**config.mk**
```make
export PLATFORM = asap7
export DESIGN_NAME = bin_to_bcd
export DESIGN_NICKNAME = d
export VERILOG_FILES = /design/src/rtl/math_pkg.sv /design/src/rtl/bcd_add3.sv /design/src/rtl/bin_to_bcd.sv
export SDC_FILE = /design/constraint.sdc
export NUM_CORES = 1
export LEC_CHECK = 0
export BUFFER_PORTS_ARGS = -buffer_cell BUFx2_ASAP7_75t_R
export CAP_MARGIN = 20
export CORE_MARGIN = 1.2
export CORE_UTILIZATION = 61
export CORNER = TC
export DETAILED_ROUTE_END_ITERATION = 8
export MAX_ROUTING_LAYER = M5
export PLACE_DENSITY_LB_ADDON = 0.08
export SLEW_MARGIN = 20
export SYNTH_ARGS = -nofsm -noshare
export SYNTH_HDL_FRONTEND = slang
export SYNTH_SLANG_ARGS = --single-unit
```
**constraint.sdc**
```tcl
# times in ps, capacitances in fF
create_clock -name clk -period 560 [get_ports clk]
set_input_delay 56 -clock clk [delete_from_list [all_inputs] [get_ports clk]]
set_output_delay 56 -clock clk [all_outputs]
set_load 3 [all_outputs]
```
**src/rtl/math_pkg.sv**
```systemverilog
// Shared types and sizing helpers for the display-path arithmetic blocks.
package math_pkg;

  typedef enum logic {
    IDLE  = 1'b0,
    SHIFT = 1'b1
  } bcd_state_t;

  // Smallest digit count d with 10**d > 2**width, i.e. enough for any width-bit magnitude.
  function automatic int unsigned bcd_digits(input int unsigned width);
    longint unsigned lim;
    longint unsigned pow;
    int unsigned     d;
    lim = 64'd1 << width;
    pow = 64'd10;
    d   = 1;
    while (pow <= lim) begin
      pow = pow * 64'd10;
      d   = d + 1;
    end
    return d;
  endfunction

endpackage

```
**src/rtl/bcd_add3.sv**
```systemverilog
// Double-dabble digit corrector: adds 3 to a BCD digit of 5 or more before the shift.
module bcd_add3 (
  input  logic [3:0] digit,
  output logic [3:0] fixed
);

  always_comb begin
    fixed = digit;
    if (digit >= 4'd5) fixed = digit + 4'd3;
  end

endmodule

```
**src/rtl/bin_to_bcd.sv**
```systemverilog
// Iterative double-dabble converter: one magnitude bit per clock behind a valid/ready handshake.
module bin_to_bcd
  import math_pkg::*;
#(
  parameter int unsigned WIDTH  = 8,
  parameter int unsigned DIGITS = 3
) (
  input  logic                  clk,
  input  logic                  reset,
  input  logic                  in_valid,
  output logic                  in_ready,
  input  logic [WIDTH-1:0]      in_data,
  input  logic                  in_signed,
  output logic                  out_valid,
  output logic [4*DIGITS-1:0]   bcd,
  output logic                  negative
);

  localparam int unsigned CW = $clog2(WIDTH + 1);

  if (DIGITS < bcd_digits(WIDTH)) begin : g_digits_check
    $error("bin_to_bcd: DIGITS too small to represent every WIDTH-bit magnitude");
  end

  bcd_state_t          state;
  bcd_state_t          state_next;
  logic [WIDTH-1:0]    mag;
  logic [4*DIGITS-1:0] scratch;
  logic [4*DIGITS-1:0] scratch_adj;
  logic [4*DIGITS-1:0] scratch_shift;
  logic [CW-1:0]       cnt;
  logic                sign;
  logic                accept;
  logic                last;
  logic                in_neg;

  assign in_ready = (state == IDLE) && !reset;
  assign accept   = in_valid && in_ready;
  assign last     = (state == SHIFT) && (cnt == CW'(1));
  assign in_neg   = in_signed && in_data[WIDTH-1];

  for (genvar g = 0; g < DIGITS; g++) begin : g_add3
    bcd_add3 u_add3 (
      .digit (scratch[4*g +: 4]),
      .fixed (scratch_adj[4*g +: 4])
    );
  end

  assign scratch_shift = {scratch_adj[4*DIGITS-2:0], mag[WIDTH-1]};

  always_comb begin
    state_next = state;
    case (state)
      IDLE:    if (accept) state_next = SHIFT;
      SHIFT:   if (last)   state_next = IDLE;
      default: state_next = IDLE;
    endcase
  end

  always_ff @(posedge clk) begin
    if (reset) state <= IDLE;
    else       state <= state_next;
  end

  // Unsigned WIDTH-bit negation maps the most negative input onto itself, which is its magnitude.
  always_ff @(posedge clk) begin
    if (reset) begin
      mag       <= '0;
      scratch   <= '0;
      cnt       <= '0;
      sign      <= 1'b0;
      bcd       <= '0;
      negative  <= 1'b0;
      out_valid <= 1'b0;
    end else begin
      out_valid <= 1'b0;
      if (accept) begin
        mag     <= in_neg ? -in_data : in_data;
        sign    <= in_neg;
        scratch <= '0;
        cnt     <= CW'(WIDTH);
      end else if (state == SHIFT) begin
        scratch <= scratch_shift;
        mag     <= {mag[WIDTH-2:0], 1'b0};
        cnt     <= cnt - CW'(1);
        if (last) begin
          bcd       <= scratch_shift;
          negative  <= sign;
          out_valid <= 1'b1;
        end
      end
    end
  end

endmodule

```
==> results.json, run 1 <==
{
  "status": "completed",
  "htreeDepth": 2,
  "gp_congestion": 0.5760,
  "worstSetupPathType": "reg -> reg",
  "fin_crit_sh": 0.5720,
  "m2_length_um": 191,
  "synthTopCellsByArea": "DFFHQNx1 (39%), OA211x2 (8.9%), NAND2x1 (7.8%), OA21x2 (4.0%), AO21x1 (3.8%)",
  "synthArstFlopShare": 0,
  "whs_ps": 21.40,
  "clk_latency_ps": 54,
  "synth-main-ff-cell": "DFFHQNx1",
  "drc": 0,
  "synth-seq-area-share": 0.3852,
  "synth_most_common_cell": "DFFHQNx1",
  "drv_slew": 0,
  "start_util": 0.6440,
  "wl_per_cell_um": 1.579,
  "cp_max_fo": 15,
  "worst_setup_path_start_kind": "flop",
  "setup_violations": 0,
  "synth_compound_area_frac": 0.2773,
  "cap_violations": 0,
  "hpwl_um": 354.3,
  "die_h_um": 9.445,
  "cts.hold.buffers_added": 0,
  "m3_length_um": 230,
  "syn_avg_cell_area_um2": 0.1300,
  "place_ws_ps": 239.4,
  "synth_xor_xnor_area_share": 0.04815,
  "core_area_um2": 47.02,
  "clockBufferDepth": 2,
  "synth_warnings": 1,
  "placed_cells": 294,
  "p_leak_nw": 29.52,
  "drt_pass1_iterations": 4,
  "fin_nets": 263,
  "cp.arrival_ps": 360,
  "syn-num-nets": 245,
  "synth_comb_area_leader": "compound AO/OA/AOI/OAI gates",
  "num_rows": 25,
  "final_core_util": 0.7070,
  "fin_ws_ps": 239.7,
  "fmax_mhz": 3122,
  "grt_setup_unrepaired": "no",
  "synth_area_leader_cell": "DFFHQNx1",
  "ant_nets": 0,
  "wl_um": 477,
  "fin_skew_ps": 5.575,
  "synthCells": 233,
  "synthAdderAreaFrac": 0,
  "max-slew-margin-rel": 0.5481,
  "synth-simple-area-share": 0.2143,
  "via_per_inst": 6.728,
  "drive_above_1_share": 0.3690,
  "dr_total_vias": 2032,
  "required_ps": 599,
  "power_mw": 0.1862,
  "period_minus_slack_ps": 320.3,
  "cts_buffers": 5,
  "clockRootBuffer": "BUFx2",
  "syn_area_um2": 30.28,
  "clock-sinks": 40,
  "stdcell_count": 302,
  "grtUsageTotal": 0.09110,
  "dieArea_um2": 89.21,
  "wl_m4_um": 36,
  "io_buffer_count": 26,
  "path_clk_slew_ps": 39,
  "hold_class": "in -> reg",
  "synth_top_area_share": 0.3852,
  "powerDensity_nw_per_um2": 5601,
  "ys_seq_elements": 40,
  "cts_tree": "built",
  "postPlaceCellArea_um2": 32.53,
  "hold_viol_final": 0,
  "grt_pass1_wl_um": 816,
  "cp-end-kind": "flop",
  "post_cts_resize_count": 0,
  "antennaDiodeCount": 0,
  "fp.dieW_um": 9.445,
  "syn_to_final_growth_pct": 9.772,
  "grt_start_max_net_pins": 23,
  "drtIter0Drc": 49,
  "overflow": 0,
  "setup_tns_ps": 0,
  "worst_pin_slew_ps": 144.6,
  "stdcell_area_um2": 33.24,
  "postCtsSetupBuffers": 0,
  "peakVddDrop_mv": 1.418,
  "synth_common_cells": "DFFHQNx1 (40), NAND2x1 (27), OA211x2 (23)",
  "grt_pass1_vias": 1904,
  "ys_types": 27,
  "io_pins": 27
}
## critical path: stages (launching register included)
cell	delay, ps
DFFHQNx1	118
INVx2	60
AND5x2	58
OA211x2	52
AOI211x1	15
## sequential cells by signal, indices dropped and copies added, names as in the netlist
| register | flops |
|---|---|
| bcd | 12 |
| scratch | 12 |
| mag | 8 |
| cnt | 4 |
| negative | 1 |
| out_valid | 1 |
| sign | 1 |
| state | 1 |
## report_power, final
part           switching [mW]  internal, mW  leakage (nW)
registers             0.00805        0.0928          8.86
logic                  0.0199        0.0190          19.9
clock network          0.0274        0.0190         0.793
## metal layers
layer / vias up / part of all wire / global-route usage
M2: 1070 / 0.40 / 0.1513
M1: 833 / - / -
M5: 0 / 0.040 / 0.02678
M3: 103 / 0.48 / 0.1401
M6: 0 / 0 / -
M4: 26 / 0.075 / 0.02207
M7: - / 0 / -
## cells by family (layout without fill, tap and decap cells)
group	count (synthesis)	in the layout
simple gates	70	70
compound gates	74	74
buf+inv	40	59
flops	40	40
xor+xnor	9	9
## path summary, 6_finish.rpt
check | startpoint | to | slack (ps) | cells after the start
max reg2reg | state$_SDFF_PP0_ | bcd[3]$_SDFFE_PP0P_ | 240 | 4
max | state$_SDFF_PP0_ | bcd[3]$_SDFFE_PP0P_ | 240 | 4
min reg2reg | bcd[3]$_SDFFE_PP0P_ | bcd[3]$_SDFFE_PP0P_ | 57 | 1
min | reset | bcd[7]$_SDFFE_PP0P_ | 21 | 2
## cell usage in the layout, fill, tap and decap left out
cell and instances:
INVx2 2, OAI21x1 7, OA21x2 12, NOR2x1 8
AO32x1 2, AOI21x1 9, AOI211x1 3, AND5x2 1
XOR2x1 1, DFFHQNx1 40, OR5x1 1, OA211x2 23
AND3x1 7, OR2x2 5, XNOR2x2 6, AND2x2 7
NOR3x1 1, AO21x1 13, XOR2x2 2, BUFx2 32
OAI22x1 5, BUFx3 1, AND5x1 1, INVx3 1
INVx1 22, BUFx10 1, OR3x1 10, OR4x1 2
NAND2x1 27
## final cells by class
type,instances,area [um2]
multi-input cells,153,16.34
repair buffers,27,1.983
clock buffers,7,0.6415
fillers,252,13.78
well taps,50,1.458
clock inverters,1,0.07290
inverters,24,1.079
flip-flops and latches,40,11.66
No activity file was read; power rests on OpenSTA's default activity.
==> run 2, diff against run 1 <==
- CORE_UTILIZATION: 61 -> 53
- clock period: 560 -> 260 ps (I/O delays scaled with it)
==> results.json, run 2 (synthesis gave the netlist of run 1 again) <==
{
  "status": "completed",
  "postCtsSetupBuffers": 0,
  "reg.largest.list": "bcd x12, scratch x12, mag x8",
  "fin_skew_ps": 4.201,
  "cts_tree": "built",
  "worstSetupPathType": "reg -> reg",
  "clock-sinks": 40,
  "hpwl_um": 354.7,
  "clockRootBuffer": "BUFx2",
  "grtUsageTotal": 0.08204,
  "m3_length_um": 217,
  "wl_um": 478,
  "wl_per_cell_um": 1.537,
  "hold_class": "in -> reg",
  "io_pins": 27,
  "cp.arrival_ps": 275,
  "grt_start_max_net_pins": 22,
  "postPlaceCellArea_um2": 32.99,
  "dr_total_vias": 2045,
  "drv_slew": 0,
  "reg2reg_from": "state$_SDFF_PP0_",
  "rrSetupSlack_ps": 23,
  "worst_setup_path_start_kind": "flop",
  "hold_depth": 2,
  "antennaDiodeCount": 0,
  "fp.dieW_um": 9.958,
  "cp_num_buf_inv": 1,
  "die_h_um": 9.958,
  "ant_nets": 0,
  "hold_start": "in_valid",
  "crit_path_cell_trace": "INVx2 -> AND5x2 -> OA211x2 -> AOI211x1",
  "peakVddDrop_mv": 2.277,
  "startpoint": "state$_SDFF_PP0_",
  "drive_above_1_share": 0.3813,
  "wl_m4_um": 29,
  "worst_pin_slew_ps": 87.10,
  "io_buffer_count": 26,
  "powerDensity_nw_per_um2": 11680,
  "period_minus_slack_ps": 236.9,
  "crit_family": "flip-flops",
  "setup_violations": 0,
  "cp-end-kind": "flop",
  "final_core_util": 0.6158,
  "timing.rr.end": "bcd[11]$_SDFFE_PP0P_",
  "overflow": 0,
  "num_rows": 27,
  "m2_length_um": 219,
  "regArea_um2": 11.66,
  "fin_crit_sh": 0.9112,
  "via_per_inst": 6.576,
  "crit_slowest_cell": "DFFHQNx1",
  "holdPathEnd": "mag[5]$_SDFFE_PP0P_",
  "stdcell_area_um2": 33.69,
  "grt_pass1_wl_um": 816,
  "clockBufferDepth": 2,
  "required_ps": 298,
  "htreeDepth": 2,
  "fmax_mhz": 4221,
  "cts.hold.buffers_added": 1,
  "most-common-layout-cells": "DFFHQNx1 (40), BUFx2 (34), NAND2x1 (27), OA211x2 (23), INVx1 (22)",
  "drt_pass1_iterations": 3,
  "clk_latency_ps": 52,
  "syn_to_final_growth_pct": 11.27,
  "max-slew-margin-rel": 0.7278,
  "hold_viol_final": 0,
  "grt_pass1_vias": 1835,
  "setup_tns_ps": 0,
  "p_leak_nw": 29.93,
  "drc": 0,
  "post_cts_resize_count": 0,
  "fillerInstances": 307,
  "cts_buffers": 5,
  "fin_nets": 268,
  "drtIter0Drc": 8,
  "max_stage_delay_ps": 67,
  "reg2reg_depth": 4,
  "path_clk_slew_ps": 35,
  "final_common_cell": "DFFHQNx1",
  "start_util": 0.5534,
  "core_area_um2": 54.72,
  "cap_violations": 0,
  "multi_input_area_um2": 16.34,
  "gp_congestion": 0.5893,
  "grt_setup_unrepaired": "no",
  "cp_max_fo": 15,
  "dieArea_um2": 99.16
}
-- run 2: metal layers --
metal,share of wire,track usage
M2,0.46,0.1491
M3,0.45,0.1173
M7,0,-
M5,0.023,0.01751
M6,0,-
M4,0.061,0.02303
-- run 2: worst max path at each step --
stage / end / slack [ps] / depth (start not counted)
2_1_floorplan: bcd[1]$_SDFFE_PP0P_ / 32 / 5
3_3_place_gp: bcd[11]$_SDFFE_PP0P_ / 31 / 4
3_5_place_dp: bcd[11]$_SDFFE_PP0P_ / 29 / 4
4_1_cts: in_ready / 24 / 3
5_1_grt: bcd[11]$_SDFFE_PP0P_ / 14 / 4
6_report: bcd[11]$_SDFFE_PP0P_ / 23 / 4
-- run 2: area by class of cell --
type,instances,area share
Clock buffer,8,0.01861
Inverter,24,0.03202
Multi-Input combinational cell,153,0.4851
Sequential cell,40,0.3462
Tap cell,54,0.04673
Timing Repair Buffer,32,0.07140
-- run 2: report_power, final --
group	internal (mW)	total (mW)	switching (mW)
Clock	0.0341	0.0907	0.0566
Sequential	0.200	0.214	0.0144
Combinational	0.0423	0.0885	0.0462
Total	0.276	0.394	0.117
-- run 2: per-stage QoR --
step	worst slack (ps)	power [mW]	std cells	hold slack, ps
finish	23.08	0.3936	311	4.417
detailed placement	28.59	0.3110	302	58.85
floorplan	32.35	0.2987	233	45.14
global route	13.92	0.4057	311	1.566
CTS	23.71	0.3955	311	2.657
global placement	31.37	0.3110	302	58.33
==> run 3, diff against run 2 <==
- CORE_ASPECT_RATIO: not set -> 0.9
- CORE_UTILIZATION: 53 -> 54
- CTS_BUF_LIST: not set -> BUFx2_ASAP7_75t_R
==> results.json, run 3 (synthesis gave the netlist of run 1 again) <==
{
  "hold_class": "in -> reg",
  "final_common_cell": "DFFHQNx1",
  "overflow": 0,
  "num_rows": 25,
  "path_clk_slew_ps": 38,
  "core_area_um2": 52.85,
  "worstSetupPathType": "reg -> out",
  "fin_skew_ps": 6.296,
  "drtIter0Drc": 61,
  "clockRootBuffer": "BUFx2",
  "fin_crit_sh": 0.9572,
  "setup_violations": 0,
  "startpoint": "state$_SDFF_PP0_",
  "stdcell_count": 308,
  "worst_setup_path_start_kind": "flop",
  "cp-end-kind": "primary output",
  "hold_viol_final": 0,
  "wl_per_cell_um": 1.614,
  "reg2reg_depth": 4,
  "fmax_mhz": 4018,
  "most-common-layout-cells": "DFFHQNx1 (40), BUFx2 (32), NAND2x1 (27), OA211x2 (23), INVx1 (22)",
  "setup_tns_ps": 0,
  "required_ps": 234,
  "wl_m4_um": 30,
  "die_h_um": 9.504,
  "worst_pin_slew_ps": 116.2,
  "grtUsageTotal": 0.08347,
  "grt_setup_unrepaired": "no",
  "dieArea_um2": 97.82,
  "grt_pass1_vias": 1850,
  "max-slew-margin-rel": 0.6368,
  "gp_congestion": 0.6197,
  "timing.rr.end": "bcd[7]$_SDFFE_PP0P_",
  "dr_total_vias": 2045,
  "clk_latency_ps": 55,
  "fp.dieW_um": 10.29,
  "via_per_inst": 6.640,
  "peakVddDrop_mv": 3.123,
  "reg2reg_from": "state$_SDFF_PP0_",
  "grt_pass1_wl_um": 833,
  "io_buffer_count": 26,
  "cap_violations": 0,
  "period_minus_slack_ps": 248.9,
  "start_util": 0.5730,
  "placed_cells": 299,
  "drc": 0,
  "htreeDepth": 2,
  "syn_to_final_growth_pct": 11.12,
  "holdPathEnd": "mag[0]$_SDFFE_PP0P_",
  "powerDensity_nw_per_um2": 11540,
  "drv_slew": 0,
  "reg.largest.list": "bcd x12, scratch x12, mag x8",
  "hold_depth": 2,
  "cp_max_fo": 18,
  "ant_nets": 0,
  "io_pins": 27,
  "clockBufferDepth": 2,
  "hpwl_um": 376.1,
  "cp.arrival_ps": 223,
  "grt_start_max_net_pins": 19,
  "wl_um": 497,
  "power_mw": 0.3884,
  "postCtsSetupBuffers": 0,
  "cts_tree": "built",
  "m3_length_um": 232,
  "antennaDiodeCount": 0,
  "clock-sinks": 40,
  "status": "completed",
  "cts_buffers": 5,
  "drive_above_1_share": 0.3837,
  "rrSetupSlack_ps": 18,
  "fin_nets": 269,
  "drt_pass1_iterations": 4,
  "m2_length_um": 220,
  "hold_start": "in_data[0]",
  "p_leak_nw": 30.19
}
run 3: how the worst max path moves through the flow:
stage,cells past startpoint,endpoint,slack [ps]
finish,3,in_ready,11
global route,3,in_ready,1
CTS,3,in_ready,2
detailed placement,4,bcd[7]$_SDFFE_PP0P_,23
global placement,4,bcd[9]$_SDFFE_PP0P_,26
floorplan,5,bcd[1]$_SDFFE_PP0P_,32
run 3: per-stage QoR:
stage	setup WS, ps	hold slack, ps	instance area, um2	util
floorplan	32.35	45.14	30.28	-
global placement	26.25	58.33	32.97	0.6237
detailed placement	22.69	58.16	32.97	0.6237
CTS	2.317	3.984	33.58	0.6353
global route	0.9522	1.226	33.65	0.6367
finish	11.12	4.848	33.65	0.6367
run 3: cell type report:
cell class	count	area, um2
fillers	297	19.20
repair buffers	33	2.552
clock inverters	3	0.1750
multi-input cells	153	16.34
clock buffers	5	0.3645
inverters	24	1.094
well taps	50	1.458
flip-flops and latches	40	11.66
run 3: repair_timing:
action                                  4_1_cts  5_1_grt
gates resized for setup                       0        4
endpoints found under the setup margin        0        1
hold buffers                                  1        0
endpoints found under the hold margin         4        0
run 3: worst max-delay path: stages, from the launching register on:
cell and delay (ps):
DFFHQNx1 76, BUFx6f 36, AND2x2 30, BUFx2 25
run 3: power breakdown:
| part | switching [mW] | internal, mW | total (mW) |
|---|---|---|---|
| Clock | 0.0602 | 0.0227 | 0.0829 |
| Sequential | 0.0138 | 0.200 | 0.214 |
| Combinational | 0.0477 | 0.0442 | 0.0919 |
| Total | 0.122 | 0.267 | 0.388 |
run 3: routing by layer:
metal  vias up  share of wire  GRT usage
M7           -              0          -
M6           0              0          -
M5           0          0.026    0.01794
M4          21          0.060    0.01931
M3          95           0.47     0.1217
M2        1085           0.44     0.1522
M1         844              -          -
